[config.mk]
export PLATFORM = asap7
export DESIGN_NAME = nth_root_seq_flat
export DESIGN_NICKNAME = d
export VERILOG_FILES = /design/src/rtl/nth_root_seq_pkg.sv /design/src/rtl/nth_root_seq_if.sv /design/src/rtl/nth_root_seq_pow_unit.sv /design/src/rtl/nth_root_seq.sv /design/src/flat_wrapper.sv
export SDC_FILE = /design/constraint.sdc
export NUM_CORES = 1
export LEC_CHECK = 0
export BUFFER_PORTS_ARGS = -buffer_cell BUFx2_ASAP7_75t_R
export CORE_MARGIN = 1
export CORE_UTILIZATION = 59
export CORNER = TC
export CTS_BUF_LIST = BUFx4_ASAP7_75t_R BUFx8_ASAP7_75t_R
export CTS_CLUSTER_SIZE = 16
export DETAILED_ROUTE_END_ITERATION = 10
export PLACE_DENSITY = 0.81
export SYNTH_ARGS = -nofsm -noshare
export SYNTH_HDL_FRONTEND = slang
export SYNTH_SLANG_ARGS = --single-unit
[constraint.sdc]
# times in ps, capacitances in fF
create_clock -name clk -period 890 [get_ports clk]
set_input_delay 178 -clock clk [delete_from_list [all_inputs] [get_ports clk]]
set_output_delay 178 -clock clk [all_outputs]
set_load 5 [all_outputs]
[src/rtl/nth_root_seq_pkg.sv]
// Shared types and width helpers for the fixed-point n-th root engine.
// State encoding and default Q-format widths.
package nth_root_pkg;

  typedef enum logic [2:0] {
    IDLE,
    LOAD,
    POW,
    CMP,
    DONE
  } state_t;

  localparam int DEF_INT_W  = 10;
  localparam int DEF_FRAC_W = 10;
  localparam int DEF_EXP_W  = 3;

  function automatic int calc_w(input int int_w, input int frac_w);
    return int_w + frac_w;
  endfunction

endpackage

[src/rtl/nth_root_seq_if.sv]
// Operand/result handshake bundle for the n-th root engine.
// Master issues operands and consumes results; slave is the engine.
interface nth_root_seq_if #(
  parameter int INT_W  = 10,
  parameter int FRAC_W = 10,
  parameter int EXP_W  = 3
);
  localparam int W = INT_W + FRAC_W;

  logic              in_valid;
  logic              in_ready;
  logic [INT_W-1:0]  in_data_1;
  logic [EXP_W-1:0]  in_data_2;
  logic              out_valid;
  logic              out_ready;
  logic [W-1:0]      out_data;
  logic              out_exact;
  logic              out_err;

  modport master (
    output in_valid, in_data_1, in_data_2, out_ready,
    input  in_ready, out_valid, out_data, out_exact, out_err
  );

  modport slave (
    input  in_valid, in_data_1, in_data_2, out_ready,
    output in_ready, out_valid, out_data, out_exact, out_err
  );
endinterface

[src/rtl/nth_root_seq_pow_unit.sv]
// Iterated truncating power: p = cand^n in Q format, one multiply per cycle.
// done is raised during the final multiply so the caller can move on next edge.
module nth_root_pow_unit #(
  parameter int W      = 20,
  parameter int FRAC_W = 10,
  parameter int EXP_W  = 3
) (
  input  logic             clk,
  input  logic             rst_n,
  input  logic             start,
  input  logic [W-1:0]     cand,
  input  logic [EXP_W-1:0] n,
  output logic [W-1:0]     p,
  output logic             ovf,
  output logic             done
);
  logic [W-1:0]     c_q;
  logic [EXP_W-1:0] cnt;
  logic [2*W-1:0]   prod;
  logic [2*W-1:0]   sh;

  assign prod = {{W{1'b0}}, p} * {{W{1'b0}}, c_q};
  assign sh   = prod >> FRAC_W;
  assign done = cnt == EXP_W'(1);

  always_ff @(posedge clk) begin
    if (!rst_n) begin
      p   <= '0;
      c_q <= '0;
      cnt <= '0;
      ovf <= 1'b0;
    end else if (start) begin
      p   <= cand;
      c_q <= cand;
      cnt <= n - EXP_W'(1);
      ovf <= 1'b0;
    end else if (cnt != '0) begin
      // anything spilling past W bits makes the candidate too large
      p   <= sh[W-1:0];
      ovf <= ovf | (|sh[2*W-1:W]);
      cnt <= cnt - EXP_W'(1);
    end
  end
endmodule

[src/rtl/nth_root_seq.sv]
// Bit-serial fixed-point n-th root, MSB first, floor-truncated result.
// Owns the sequencing FSM, trial-bit registers and result handshake.
module nth_root_seq
  import nth_root_pkg::*;
#(
  parameter int INT_W  = DEF_INT_W,
  parameter int FRAC_W = DEF_FRAC_W,
  parameter int EXP_W  = DEF_EXP_W
) (
  input logic            clk,
  input logic            rst_n,
  nth_root_seq_if.slave  io
);
  localparam int W = calc_w(INT_W, FRAC_W);
  localparam logic [W-1:0] MSB = {1'b1, {(W-1){1'b0}}};

  state_t           st, st_nx;
  logic [INT_W-1:0] x_q;
  logic [EXP_W-1:0] n_q;
  logic [W-1:0]     bit_q, bit_nx;
  logic [W-1:0]     res_q, res_nx;
  logic [W-1:0]     tgt_q, tgt_nx;
  logic [W-1:0]     cand, pow_cand, p;
  logic             exact_q, exact_nx;
  logic             err_q, err_nx;
  logic             start, ovf, pow_done, keep, accept;

  assign accept = io.in_valid && io.in_ready;
  assign cand   = res_q | bit_q;
  assign keep   = !ovf && (p <= tgt_q);

  nth_root_pow_unit #(
    .W      (W),
    .FRAC_W (FRAC_W),
    .EXP_W  (EXP_W)
  ) u_pow (
    .clk   (clk),
    .rst_n (rst_n),
    .start (start),
    .cand  (pow_cand),
    .n     (n_q),
    .p     (p),
    .ovf   (ovf),
    .done  (pow_done)
  );

  always_ff @(posedge clk) begin
    if (!rst_n) begin
      st      <= IDLE;
      x_q     <= '0;
      n_q     <= '0;
      bit_q   <= '0;
      res_q   <= '0;
      tgt_q   <= '0;
      exact_q <= 1'b0;
      err_q   <= 1'b0;
    end else begin
      st      <= st_nx;
      bit_q   <= bit_nx;
      res_q   <= res_nx;
      tgt_q   <= tgt_nx;
      exact_q <= exact_nx;
      err_q   <= err_nx;
      if (accept) begin
        x_q <= io.in_data_1;
        n_q <= io.in_data_2;
      end
    end
  end

  always_comb begin
    st_nx    = st;
    bit_nx   = bit_q;
    res_nx   = res_q;
    tgt_nx   = tgt_q;
    exact_nx = exact_q;
    err_nx   = err_q;
    start    = 1'b0;
    unique case (st)
      IDLE: begin
        if (accept) begin
          st_nx    = LOAD;
          exact_nx = 1'b0;
          err_nx   = 1'b0;
        end
      end
      LOAD: begin
        bit_nx = MSB;
        res_nx = '0;
        tgt_nx = W'(x_q) << FRAC_W;
        unique case (1'b1)
          (n_q == '0): begin
            res_nx = '1;
            err_nx = 1'b1;
            st_nx  = DONE;
          end
          (n_q == EXP_W'(1)): begin
            res_nx   = tgt_nx;
            exact_nx = 1'b1;
            st_nx    = DONE;
          end
          (x_q == '0): begin
            exact_nx = 1'b1;
            st_nx    = DONE;
          end
          default: begin
            start = 1'b1;
            st_nx = POW;
          end
        endcase
      end
      POW: begin
        if (pow_done) st_nx = CMP;
      end
      CMP: begin
        if (keep) res_nx = cand;
        if (keep && p == tgt_q) begin
          exact_nx = 1'b1;
          st_nx    = DONE;
        end else begin
          bit_nx = bit_q >> 1;
          if (bit_nx == '0) begin
            st_nx = DONE;
          end else begin
            start = 1'b1;
            st_nx = POW;
          end
        end
      end
      DONE: begin
        if (io.out_ready) st_nx = IDLE;
      end
      default: st_nx = IDLE;
    endcase
    // next trial value is seeded from the updated registers
    pow_cand = res_nx | bit_nx;
  end

  assign io.in_ready  = st == IDLE;
  assign io.out_valid = st == DONE;
  assign io.out_data  = io.out_valid ? res_q : '0;
  assign io.out_exact = io.out_valid && exact_q;
  assign io.out_err   = io.out_valid && err_q;
endmodule
[src/flat_wrapper.sv]
// flat-port wrapper written by rule: the top's interface ports become plain ports
module nth_root_seq_flat import nth_root_pkg::*;
#(
  parameter int INT_W  = DEF_INT_W,
  parameter int FRAC_W = DEF_FRAC_W,
  parameter int EXP_W  = DEF_EXP_W
)
  (clk, rst_n, io_in_valid, io_in_data_1, io_in_data_2, io_out_ready, io_in_ready, io_out_valid, io_out_data, io_out_exact, io_out_err);
  nth_root_seq_if #(.INT_W(INT_W), .FRAC_W(FRAC_W), .EXP_W(EXP_W)) io_i ();
  input logic clk;
  input logic rst_n;
  input wire logic [$bits(io_i.in_valid)-1:0] io_in_valid;
  input wire logic [$bits(io_i.in_data_1)-1:0] io_in_data_1;
  input wire logic [$bits(io_i.in_data_2)-1:0] io_in_data_2;
  input wire logic [$bits(io_i.out_ready)-1:0] io_out_ready;
  output wire logic [$bits(io_i.in_ready)-1:0] io_in_ready;
  output wire logic [$bits(io_i.out_valid)-1:0] io_out_valid;
  output wire logic [$bits(io_i.out_data)-1:0] io_out_data;
  output wire logic [$bits(io_i.out_exact)-1:0] io_out_exact;
  output wire logic [$bits(io_i.out_err)-1:0] io_out_err;
  assign io_i.in_valid = io_in_valid;
  assign io_i.in_data_1 = io_in_data_1;
  assign io_i.in_data_2 = io_in_data_2;
  assign io_i.out_ready = io_out_ready;
  assign io_in_ready = io_i.in_ready;
  assign io_out_valid = io_i.out_valid;
  assign io_out_data = io_i.out_data;
  assign io_out_exact = io_i.out_exact;
  assign io_out_err = io_i.out_err;
  nth_root_seq #(.INT_W(INT_W), .FRAC_W(FRAC_W), .EXP_W(EXP_W)) u_core (.clk(clk), .rst_n(rst_n), .io(io_i));
endmodule
==> results of run 1 <==
worst paths after layout:
path / from / to / slack [ps] / depth (start not counted)
max reg2reg: u_core.u_pow.p[7] / u_core.u_pow.ovf / -57 / 29
max: u_core.u_pow.p[7] / u_core.u_pow.ovf / -57 / 29
min reg2reg: u_core.st[0] / u_core.st[0] / 67 / 1
min: u_core.st[0] / u_core.st[0] / 67 / 1
cells in the mapped netlist, types with 2 or more instances:
master / count
BUFx3_ASAP7_75t_R: 6
AND2x4_ASAP7_75t_R: 2
OA21x2_ASAP7_75t_R: 63
OA31x2_ASAP7_75t_R: 3
OR4x1_ASAP7_75t_R: 9
OAI22x1_ASAP7_75t_R: 25
OR3x1_ASAP7_75t_R: 56
XNOR2x1_ASAP7_75t_R: 2
OA211x2_ASAP7_75t_R: 85
NOR2x1_ASAP7_75t_R: 447
OR2x2_ASAP7_75t_R: 60
AND5x1_ASAP7_75t_R: 4
MAJx2_ASAP7_75t_R: 41
AOI211x1_ASAP7_75t_R: 3
OR5x1_ASAP7_75t_R: 8
BUFx6f_ASAP7_75t_R: 3
BUFx2_ASAP7_75t_R: 127
AND4x1_ASAP7_75t_R: 10
INVx1_ASAP7_75t_R: 635
AOI21x1_ASAP7_75t_R: 6
NOR3x1_ASAP7_75t_R: 4
OAI21x1_ASAP7_75t_R: 12
NAND3x1_ASAP7_75t_R: 3
AO21x1_ASAP7_75t_R: 57
AOI221x1_ASAP7_75t_R: 2
FAx1_ASAP7_75t_R: 309
AO32x1_ASAP7_75t_R: 2
AND3x1_ASAP7_75t_R: 30
AOI22x1_ASAP7_75t_R: 2
XOR2x2_ASAP7_75t_R: 71
OA22x2_ASAP7_75t_R: 4
NAND2x1_ASAP7_75t_R: 52
XNOR2x2_ASAP7_75t_R: 90
AO22x1_ASAP7_75t_R: 10
DFFHQNx1_ASAP7_75t_R: 112
AND2x2_ASAP7_75t_R: 86
AO221x1_ASAP7_75t_R: 25
flip-flops by register name, indices dropped and copies added (netlist names):
register / count
u_core.bit_q: 20
u_core.u_pow.ovf: 1
u_core.st: 3
u_core.exact_q: 1
u_core.u_pow.c_q: 20
u_core.tgt_q: 10
u_core.err_q: 1
u_core.u_pow.p: 20
u_core.res_q: 20
u_core.u_pow.cnt: 3
u_core.n_q: 3
u_core.x_q: 10
area by class of cell:
| class | count | area [um^2] |
|---|---|---|
| sequential | 112 | 32.7 |
| clock inverter | 7 | 1.15 |
| tap | 156 | 4.55 |
| fill | 1970 | 145 |
| clock buffer | 9 | 1.57 |
| timing repair buffer | 349 | 35.0 |
| multi-input combinational | 1591 | 202 |
| inverter | 636 | 27.9 |
power by group through the flow:
stage	clock [mW]	sequential (mW)	combinational, mW
2_1_floorplan	0	0.201	0.342
6_report	0.102	0.199	0.452
3_3_place_gp	0	0.204	0.405
3_5_place_dp	0	0.204	0.409
5_1_grt	0.106	0.200	0.465
4_1_cts	0.101	0.198	0.428
repair_timing:
item,CTS,global route
setup buffers,54,53
resized for setup,17,64
endpoints found under the setup margin,8,16
hold buffers,0,0
pin swaps,53,109
cloned,0,1
routing by layer:
layer  GRT usage (%)  vias up
M1                 -     7199
M2              32.2    11721
M3              29.2     1900
M4              2.99      171
M5              1.92        0
M6                 0        0
M7                 0        -
critical path: cells and delay by family, from the launching register on:
family,cells,cell delay [ps]
compound gates,6,166
xor+xnor,2,64
fa+ha+maj,7,342
buf+inv,10,215
flops,1,64
simple gates,4,86
placed cells by master (no fill, tap or decap), types with 4 or more instances in the layout:
cell                  synthesis  routed
INVx2_ASAP7_75t_R             1       7
NOR3x1_ASAP7_75t_R            4       4
AND5x1_ASAP7_75t_R            4       4
AO22x1_ASAP7_75t_R           10      10
AOI21x1_ASAP7_75t_R           6       6
AND3x1_ASAP7_75t_R           30      30
NAND2x1_ASAP7_75t_R          52      50
AND4x1_ASAP7_75t_R           10      10
AND2x4_ASAP7_75t_R            2       8
FAx1_ASAP7_75t_R            309     309
AO21x1_ASAP7_75t_R           57      55
OA21x2_ASAP7_75t_R           63      63
BUFx2_ASAP7_75t_R           127      40
INVx1_ASAP7_75t_R           635     630
XOR2x2_ASAP7_75t_R           71      71
BUFx4f_ASAP7_75t_R            0       7
BUFx6f_ASAP7_75t_R            3      64
BUFx12f_ASAP7_75t_R           1       6
MAJx2_ASAP7_75t_R            41      41
NOR2x1_ASAP7_75t_R          447     416
OR2x2_ASAP7_75t_R            60      60
BUFx8_ASAP7_75t_R             0       9
AO221x1_ASAP7_75t_R          25      25
BUFx3_ASAP7_75t_R             6     231
DFFHQNx1_ASAP7_75t_R        112     110
OAI22x1_ASAP7_75t_R          25      25
OR4x1_ASAP7_75t_R             9       9
OR5x1_ASAP7_75t_R             8       8
OA22x2_ASAP7_75t_R            4       4
OR3x1_ASAP7_75t_R            56      56
XNOR2x2_ASAP7_75t_R          90      90
OAI21x1_ASAP7_75t_R          12      12
AND2x2_ASAP7_75t_R           86      80
NOR2x2_ASAP7_75t_R            0      31
OA211x2_ASAP7_75t_R          85      85
cell families (layout without fill, tap and decap cells):
| logic type | Yosys count | after routing | synth area share (%) |
|---|---|---|---|
| and+or+nand+nor | 773 | 773 | 25.5 |
| adders and majority gates | 350 | 350 | 25.3 |
| xor gates and xnor gates | 164 | 164 | 9.75 |
| AOI/OAI and AO/OA | 304 | 304 | 13.2 |
| buffers and inverters | 773 | 1001 | 14.2 |
| DFF | 112 | 112 | 12.1 |
metrics by stage:
stage                     TNS, ps  hold WS, ps
after detailed placement     -173         65.8
after global routing         -540         69.0
after global placement       -117         64.8
final                        -209         66.9
after CTS                   -16.0         66.5
after floorplan             -4.95         62.3
==> summary by stage, run 1 <==
Status
The run finished, with violations left. The final reports fail on negative setup slack.

Clock network
The clock net in this run drives a total of approximately 110 sinks. TritonCTS built the clock tree. The maximum buffer depth of the clock tree is 2.

The cell at the root of the clock tree is BUFx8_ASAP7_75t_R. After clock tree synthesis, the clock-pin slew on the worst setup and hold paths is around 26 ps. The clock tree synthesis step divided the H-tree into 3 levels. The clock latency reported for the late side of the worst-skew pair is slightly above 60 ps. The number of buffers added by the clock tree synthesis step is 9.

Flow run
Across the run, the number of max-cap violations was 0.

Pwr
Net switching is 44.5% of the power. The analysis attributes to cell leakage a power of 341 nW. The share of total power dissipated in combinational logic is about three fifths.

Overall power consumption after layout is estimated at roughly 0.75 mW. Summed over all nets, the switching power comes to approximately 0.34 mW. The share of power burned in registers is 26.4%. The total internal power is between 0.4 and 0.5 mW. The power per unit of standard cell area is ~2500 mW/mm^2. The clock share of power is ~14%. The worst-case IR drop observed on VDD is about 0.0016 V.

GRT
The residual overflow from global routing is 0. Entering global routing, the biggest net connects between 60 and 70 pins. The number of global-route vias before repair was roughly 20k. The first global-routing pass estimated approximately 10 mm of wire.

The global-route usage over all layers is 13.7%.

Timing
The max-slew headroom at the worst pin is between 20% and 30%. Setup violations remaining at the end of the flow were counted as 10. The worst-case setup margin in the final layout is -57.3 ps. Static timing analysis puts the maximum clock frequency at around 1100 MHz. The final hold violation count is 0.

The final-report max-slew violation count is 0. Of the available clock period, the critical path in the final layout requires 106%. The final clock skew is ~6.6 ps.

The transition at the pin with the smallest max-transition slack is ~250 ps. Setup repair after global routing could not meet its margin everywhere. Counting I/O delays and the setup requirement, the final critical path takes 947 ps.

Logic synthesis
The synthesized flop and latch total is 112. For this run, the number of Yosys warnings is 1. Counting every net in the synthesized netlist gives between 2k and 3k.

Counting distinct cell types in the post-synthesis netlist gives 47. Of all cell types, the one taking the most synthesized area is FAx1_ASAP7_75t_R. Summing the sequential cell areas from Yosys gives between 10% and 20% of the chip area.

The fraction of synthesis flops using an asynchronous set or reset pin is 0%. Yosys attributes the largest share of cell area to FAx1_ASAP7_75t_R (23%), NOR2x1_ASAP7_75t_R (14%), DFFHQNx1_ASAP7_75t_R (12%). In this run the cell area of the synthesized design comes to between 200 and 300 um^2. In the synthesized netlist, the number of instances is between 2k and 2.5k.

The average cell area after synthesis is around 0.11 um^2. The proportion of netlist area held by the largest area contributor is approximately a quarter. Among all flip-flop cells after synthesis, the most frequent one is DFFHQNx1_ASAP7_75t_R.

Placed design
The post-placement setup slack is -54.4 ps. The cell area reported after detailed placement is between 200 and 300 um^2. Routability-driven placement finished with a final weighted congestion of about 0.61. Port buffering added 40 buffers. Once placement completed, the tool counted placed cells totaling between 2k and 3k.

The HPWL reported at the end of detailed placement is about 5 mm.

Critical path
On the worst path, the slowest cell contributes a delay of about 66 ps. The required time at the worst-slack endpoint is between 900 and 1000 ps. The slowest cell on the critical path is FAx1_ASAP7_75t_R. The worst setup path is launched from a flip-flop.

The critical path class is flip-flop to flip-flop. The most numerous cell type found on the critical path is FAx1_ASAP7_75t_R. The category of the worst setup path capture point is a flip-flop. The critical-path maximum fanout is 4. STA puts the critical path data arrival time at around 1000 ps.

Floorplanning
The initial standard-cell utilization of the core is about 60%. The area of the die is roughly 550 um^2. between 40 and 50 I/O pins were placed. The width of the die is between 20 and 25 um. In this run the core area contains 78 standard-cell rows.

In this run the standard cell core region covers ~450 um^2. The floorplan step set the die height to 23.4 um.

Route
In the detailed route, the total length drawn on M4 is about 1 mm. The final routed wirelength across all metal layers is around 6.6 mm. Before antenna repair, the detailed router went through 4 iterations.

The wire length per cell after detailed routing is about 2.3 um. Dividing the detail-routed via count by the number of cells gives roughly 7.3. The highest metal layer carrying signal wires in the routed design is M5. The detail route stage leaves a number of antenna-violating nets equal to 0. The number of DRC markers in iteration 0 is roughly 530. The M2 layer wirelength in the final routing is around 1.9 mm. The routed layout has between 20k and 25k vias. Detailed routing placed a total of roughly 3.4 mm of wire on M3. The post-detailed-route DRC marker count is 0.

Worst hold path
The path type of the worst min-delay path is flip-flop to flip-flop.

Cells and area
The final core utilization is 67.8%. The area growth from synthesis to layout is 12.6%. The count of nets after finishing is between 3k and 4k.

The fraction of layout instances using a drive strength above 1 is 34.0%. The final cell count without fillers is 2860. After routing the design area is around 300 um^2.

The number of antenna diodes in the final layout is 0.
(Power assumes the default switching activity.)
==> run 2, diff against run 1 <==
CAP_MARGIN = 20   (was default)
CTS_BUF_LIST = default   (was BUFx4_ASAP7_75t_R BUFx8_ASAP7_75t_R)
==> run 2 against run 1 <==
Compared with the run above: the run still ends with negative setup slack unresolved; global-route usage is essentially flat; non-clock buffer count shrank 1; combinational power is essentially flat; sequential share of layout area is essentially flat; clock power grew 15%; maximum frequency shrank 0.35%; critical path type unchanged; hold slack is essentially flat; critical path depth is the same; setup slack lost 3.4 ps; routed wire length shrank 1.3%; clock skew shrank 0.58 ps; final area is essentially flat.
==> summary by stage, run 2 (synthesized netlist as in run 1, its figures left out) <==
Cells and area
The library cells used most frequently in the layout, excluding fill and tap cells, are INVx1_ASAP7_75t_R (631), NOR2x1_ASAP7_75t_R (417), FAx1_ASAP7_75t_R (309), BUFx3_ASAP7_75t_R (230), DFFHQNx1_ASAP7_75t_R (110). The area growth from synthesis to layout is 12.6% (about the same). The fraction of layout instances using a drive strength above 1 came to 33.9% (-0.098 points). The final core utilization is 67.7% (about the same). The final cell count without fillers came to 2859 (-0.035%).

Leaving out fill and tap cells, the most frequent cell in the layout is INVx1_ASAP7_75t_R. The fill cell total of the finished layout is 1958 (-0.61%). The number of inserted diodes is 0 (unchanged).

The count of nets after finishing is 3024 (-0.033%). The total non-filler cell area in the finished layout came to 304 um^2 (about the same).

Floorplanning
The core footprint is 449 um^2 (unchanged). The area of the die is 548 um^2 (unchanged). The initial standard-cell utilization of the core is 60.2% (unchanged). The number of top-level pins is 41 (unchanged). The width of the die is 23.4 um (unchanged).

The overall die height is 23.4 um (unchanged). The number of standard-cell rows in the floorplan is 78 (unchanged).

GRT
The maximum number of pins on one net before global-route repair is 65 (unchanged). The residual overflow from global routing was 0 (unchanged). The first-pass GRT wire length is 9.97 mm (about the same). The global-route usage over all layers is 13.7% (+0.017 points). The number of global-route vias before repair is 19.9k (+0.0050%).

Clock network
The maximum buffer depth of the clock tree came to 2 (unchanged). The number of clock sinks seen by CTS is 112 (unchanged). The number of buffers added by the clock tree synthesis step is 9 (unchanged).

The post-CTS clock slew at the launch and capture registers of the worst setup and hold paths is 25 ps (about the same). The clock latency reported for the late side of the worst-skew pair was 60 ps (about the same). The number of H-tree levels is 3 (unchanged). Clock tree synthesis selected as its root buffer the cell BUFx8_ASAP7_75t_R. The CTS tree is built.

Critical path
The stage delay of the slowest cell on the critical path is 62 ps (-3 ps). The worst setup path is of the flip-flop to flip-flop kind. The critical-path maximum fanout is 6 (+2). The largest individual stage delay along the critical path comes from the cell FAx1_ASAP7_75t_R. The end point of the critical path is u_core.u_pow.ovf. The first element of the critical path is u_core.u_pow.p[11]. In this run the critical register-to-register path is captured at u_core.u_pow.ovf. The worst path arrival time is 1005 ps (+3 ps). The worst setup path is captured at a flip-flop. The required time at the worst-slack endpoint came to 944 ps (about the same). The depth of the most critical reg-to-reg path is 29 (unchanged). The startpoint of the most critical register-to-register path is u_core.u_pow.p[11].

STA classifies the critical path startpoint as a flip-flop. The most frequent cell on the critical path is FAx1_ASAP7_75t_R. The reg2reg setup slack came to -61 ps (-3 ps).

Placed design
The HPWL reported at the end of detailed placement is 4.98 mm (unchanged). The weighted congestion at the end of routability-driven global placement was 0.611 (unchanged). The total instance count after detailed placement was 2738 (unchanged).

The post-placement setup slack is -54.4 ps (unchanged). The cell area reported after detailed placement is 288 um^2 (unchanged). The number of buffers added on ports is 40 (unchanged).

Timing
The final hold violation count is 0 (unchanged). The achievable clock frequency was 1050 MHz (-0.35%). The worst-case setup margin in the final layout is -60.7 ps (-3.36 ps). The final-report max-slew violation count was 0 (unchanged). The transition at the pin with the smallest max-transition slack is 255 ps (+1.62 ps).

The final period utilization is 107% (+0.38 points). The worst hold margin came to 66.9 ps (+0.0314 ps). The shortest clock period the worst path allows after layout is 951 ps (+3.36 ps). The final count of negative-setup-slack endpoints is 10 (unchanged).

The final clock skew was 6.03 ps (-0.579 ps). The max-slew headroom at the worst pin is 20.4% (-0.51 points). Setup repair after global routing could not meet its margin everywhere. The sum of negative setup slack is -267 ps (-58.0 ps).

Route
The via count came to 20.9k (-0.47%). The wire length per cell after detailed routing came to 2.27 um (-1.3%). The length of routed M3 wiring came to 3.39 mm (-0.73%). The via-per-instance ratio came to 7.31 (-0.43%). The M4 routed wirelength is 1.02 mm (-1.4%). After detailed routing, no signal wire sits above M6. The final antenna-violating net count is 0 (unchanged). The detailed-router iteration count before antenna repair was 4 (unchanged).

The final routed wirelength across all metal layers is 6.49 mm (-1.3%). The number of DRC markers in iteration 0 is 505 (-4.2%). The post-detailed-route DRC marker count is 0 (unchanged). The M2 layer wirelength in the final routing came to 1.92 mm (-0.57%).

Status
The checks that failed: negative setup slack. The run finished, with violations left.

Pwr
The power per unit of standard cell area is 2530 mW/mm^2 (+2.2%). The maximum vdd ir drop came to 0.00153 V (-2.1%). The leakage power summed over all cells is 339 nW (-0.33%).

The total power of the final layout is 0.769 mW (+2.2%).

Worst hold path
The startpoint identified for the worst hold timing path is u_core.st[0]. The min-delay analysis places its worst path in the category flip-flop to flip-flop.

Flow run
The number of max-cap violations is 0 (unchanged).
## run 2: worst min-delay path by stage
stage / slack, ps / depth (start not counted) / end
floorplan: 62 / 1 / u_core.st[0]
global placement: 65 / 1 / u_core.st[0]
detailed placement: 66 / 1 / u_core.st[0]
CTS: 67 / 1 / u_core.st[0]
global route: 69 / 1 / u_core.st[0]
finish: 67 / 1 / u_core.st[0]
## run 2: repair_timing
action | CTS | global route
resized for setup | 18 | 47
cloned | 0 | 0
endpoints found under the setup margin | 8 | 16
hold buffers | 0 | 0
pin swaps | 53 | 107
setup buffers | 52 | 54
## run 2: worst max-delay path, delay by kind of cell, from the launching register on
| family | cells | cell delay [ps] |
|---|---|---|
| AO/OA/AOI/OAI | 6 | 172 |
| XOR/XNOR | 2 | 65 |
| adder cells (fa/ha/maj) | 7 | 344 |
| buffers and inverters | 11 | 247 |
| flip-flops | 1 | 59 |
| AND/OR/NAND/NOR | 3 | 51 |
## run 2: cell type report
type                       instances  area (um^2)  area share (%)
timing repair buffer             348         34.5            11.3
clock buffer                      11         2.22           0.728
multi-input combinational       1591          201            66.2
sequential                       112         32.7            10.7
tap                              156         4.55            1.49
clock inverter                     5         1.01           0.331
inverter                         636         27.9            9.17
## run 2: layer usage
metal,track usage [%],vias to the layer above
M7,0,-
M1,-,7197
M2,32.1,11643
M6,0,0
M4,2.89,133
M3,29.4,1914
M5,1.98,6
## run 2: power breakdown
part           internal [mW]  leakage [nW]  switching (mW)
combinational          0.199           311           0.254
sequential             0.180          24.9          0.0190
clock                 0.0551          3.99          0.0614
==> run 3, diff against run 2 <==
ABC_AREA = 1   (was default)
==> run 3 against run 2 <==
Compared with the run above: setup slack improved by 55 ps; the flow still finishes with violations (negative setup slack); largest cell class unchanged; sequential cell count did not move; sequential power rose by 23%; non-clock buffer count fell by 113; routed wire length fell by 1.3%.
==> summary by stage, run 3 <==
GRT
The residual overflow from global routing is 0 (unchanged). The number of global-route vias before repair was 20.1k (+1.4%). The maximum number of pins on one net before global-route repair is 57 (-12%). The first-pass GRT wire length was 10.1 mm (+1.1%). The global-route usage over all layers came to 13.8% (+0.056 points).

Critical path
In this run the critical register-to-register path is launched from u_core.u_pow.c_q[5]. STA classifies the critical path endpoint as a flip-flop. The stage delay of the slowest cell on the critical path is 71 ps (+8 ps). The kind of start point of the critical path is a flip-flop. The slowest cell on the critical path is FAx1_ASAP7_75t_R. The most frequent cell on the critical path is FAx1_ASAP7_75t_R. The required time at the worst-slack endpoint was 936 ps (-8 ps). The worst path arrival time came to 942 ps (-62 ps). The critical-path maximum fanout was 11 (+5). The worst setup path is of the flip-flop to flip-flop kind. The first element of the critical path is u_core.u_pow.c_q[5].

Pwr
The power per unit of standard cell area is 3390 mW/mm^2 (+34%). The maximum vdd ir drop is 0.00262 V (+71%). The leakage power summed over all cells is 319 nW (-6.1%). The total power of the final layout came to 1.02 mW (+33%).

Cells and area
The fill cell total of the finished layout was 2230 (+14%). The number of inserted diodes was 0 (unchanged). The library cells used most frequently in the layout, excluding fill and tap cells, are INVx1_ASAP7_75t_R (685), NOR2x1_ASAP7_75t_R (520), FAx1_ASAP7_75t_R (309), BUFx3_ASAP7_75t_R (137), AND2x2_ASAP7_75t_R (131). The area taken by flip-flops and latches is 32.7 um^2 (about the same). The total non-filler cell area in the finished layout came to 301 um^2 (-0.93%).

The area of combinational cells with multiple inputs came to 207 um^2 (+2.7%). The area growth from synthesis to layout is 8.11%. The fraction of layout instances using a drive strength above 1 is 23.0% (-11 points). The count of nets after finishing is 3085 (+2.0%). The final core utilization is 64.3% (-3.4 points). The commonest non-fill, non-tap cell in the layout is INVx1_ASAP7_75t_R.

Worst hold path
The worst hold path begins at u_core.u_pow.c_q[15]. In this run the worst hold path is classified as flip-flop to flip-flop.

Floorplanning
The width of the die is 23.7 um (+1.4%). The overall die height is 23.7 um (+1.4%). The area of the die is 564 um^2 (+2.9%).

The number of top-level pins is 41 (unchanged). The core footprint was 469 um^2 (+4.4%). The initial standard-cell utilization of the core is 59.5% (-0.70 points). The number of standard-cell rows in the floorplan came to 80 (+2.6%).

Logic synthesis
The number of distinct standard cells referenced by the synthesized netlist is 44 (-6.4%). The number of instances in the synthesized netlist is 2641 (+6.7%). By area the synthesized netlist is led by FAx1_ASAP7_75t_R (23%), NOR2x1_ASAP7_75t_R (17%), DFFHQNx1_ASAP7_75t_R (12%). The synthesized flop and latch total is 112 (unchanged). The post-synthesis instance area is 279 um^2 (+3.2%). The synthesized design spends more area on one cell type than any other, namely FAx1_ASAP7_75t_R. The dominant cell by count in the synthesized netlist is INVx1_ASAP7_75t_R.

The most used flip-flop cell after synthesis is DFFHQNx1_ASAP7_75t_R. The average cell area after synthesis came to 0.106 um^2 (-3.3%). The net count of the mapped netlist is 2967 (+5.9%). The proportion of netlist area held by the largest area contributor came to 22.6% (-0.72 points).

The sequential element share of the synthesized area was 11.7% (-0.37 points). After synthesis, the most frequently instantiated cells are INVx1_ASAP7_75t_R (686), NOR2x1_ASAP7_75t_R (534), FAx1_ASAP7_75t_R (309). The number of synthesis warnings is 1 (unchanged). The fraction of synthesis flops using an asynchronous set or reset pin is 0% (unchanged).

Status
The run finished, with violations left. The final reports fail on negative setup slack.

Timing
The final clock skew came to 5.09 ps (-0.937 ps). The final hold violation count is 0 (unchanged). The final count of negative-setup-slack endpoints is 2 (-8).

The final-report max-slew violation count is 0 (unchanged). The achievable clock frequency came to 1120 MHz (+6.1%). The shortest clock period the worst path allows after layout is 896 ps (-54.6 ps). The sum of negative setup slack was -9.45 ps (+258 ps). The transition at the pin with the smallest max-transition slack is 237 ps (-17.9 ps). The final period utilization is 101% (-6.1 points).

Setup repair after global routing could not meet its margin everywhere. The worst-case setup margin in the final layout is -6.11 ps (+54.6 ps). The max-slew headroom at the worst pin came to 26.0% (+5.6 points).

Clock network
The clock latency reported for the late side of the worst-skew pair was 58 ps (-2 ps). The number of H-tree levels was 3 (unchanged). The number of buffers added by the clock tree synthesis step is 9 (unchanged).

The post-CTS clock slew at the launch and capture registers of the worst setup and hold paths is 21 ps (-5 ps). The maximum buffer depth of the clock tree is 2 (unchanged). The number of buffers added to fix hold violations after cts came to 0 (unchanged). The CTS tree is built. The root buffer cell chosen for the clock tree is BUFx8_ASAP7_75t_R. The number of clock sinks seen by CTS came to 112 (unchanged).

Placed design
The HPWL reported at the end of detailed placement is 5.09 mm (+2.2%). The number of buffers added on ports is 40 (unchanged). The cell area reported after detailed placement is 289 um^2 (about the same). The weighted congestion at the end of routability-driven global placement came to 0.638 (+4.4%).

Route
The via-per-instance ratio is 7.14 (-2.3%). The detailed-router iteration count before antenna repair is 4 (unchanged). The number of DRC markers in iteration 0 is 338 (-33%). The M4 routed wirelength is 1.02 mm (about the same). The M2 layer wirelength in the final routing is 1.86 mm (-3.2%). The length of routed M3 wiring is 3.35 mm (-1.4%). The wire length per cell after detailed routing is 2.19 um (-3.5%).

The post-detailed-route DRC marker count was 0 (unchanged). The final routed wirelength across all metal layers is 6.40 mm (-1.3%). The final antenna-violating net count came to 0 (unchanged). The via count is 20.9k (-0.043%).

Flow run
The number of max-cap violations is 0 (unchanged).
==> run 3: cell types whose count changed in the layout (fill, tap and decap cells not counted), sizes merged, moves of 55 or more <==
cell and change:
INV +55, NOR2 +91, AO21 +73, XNOR2 -79, OA211 -57, BUF -111
==> run 3: cell families (layout without fill, tap and decap cells) <==
kind of cell | after synthesis | count (layout) | share of synthesized area [%]
flip-flops | 112 | 112 | 11.7
buffers and inverters | 821 | 944 | 14.4
adder cells (fa/ha/maj) | 309 | 309 | 22.6
XOR/XNOR | 135 | 135 | 7.77
AND/OR/NAND/NOR | 896 | 896 | 28.7
AO/OA/AOI/OAI | 368 | 368 | 14.8
==> run 3: critical path, delay by kind of cell, from the launching register on <==
family / cells / cell delay (ps)
xor gates and xnor gates: 1 / 31
buffers and inverters: 8 / 192
adders and majority gates: 7 / 355
DFF: 1 / 65
AOI/OAI and AO/OA: 6 / 126
and+or+nand+nor: 7 / 105
==> run 3: final timing paths <==
kind / to / slack (ps) / cells after the start
max reg2reg: u_core.u_pow.ovf / -6 / 29
min reg2reg: u_core.u_pow.c_q[15] / 56 / 1
min: u_core.u_pow.c_q[15] / 56 / 1
max: u_core.u_pow.ovf / -6 / 29
==> run 3: layer usage <==
layer | part of all wire (%) | global-route usage, % | up-vias
M1 | - | - | 7347
M2 | 29 | 31.6 | 11514
M3 | 52 | 29.5 | 1861
M4 | 16 | 3.25 | 158
M5 | 2.7 | 2.43 | 4
M6 | 0.078 | 0 | 0
M7 | 0 | 0 | -
==> run 3: repair_timing <==
action,in CTS,in global routing
resized for setup,2,40
endpoints found under the setup margin,7,12
cloned,0,1
setup buffers,7,82
pin swaps,9,97
==> run 3: stage by stage <==
step	worst slack [ps]	hold slack [ps]	instances
final	-6.11	56.1	2924
after CTS	2.18	56.3	2841
after global routing	-26.0	58.1	2924
after floorplan	0.0472	64.7	2641
after global placement	-6.78	56.3	2818
after detailed placement	-23.5	56.3	2818
==> run 3: final cells by class <==
class	count	share of cell area (%)
Sequential cell	112	10.8
Clock inverter	3	0.261
Clock buffer	13	0.706
Timing Repair Buffer	235	7.93
Multi-Input combinational cell	1708	68.6
Tap cell	160	1.55
Inverter	693	10.1
==> run 3: power breakdown <==
group | internal, mW | switching (mW)
Clock | 0.0489 | 0.0534
Sequential | 0.212 | 0.0329
Combinational | 0.269 | 0.406
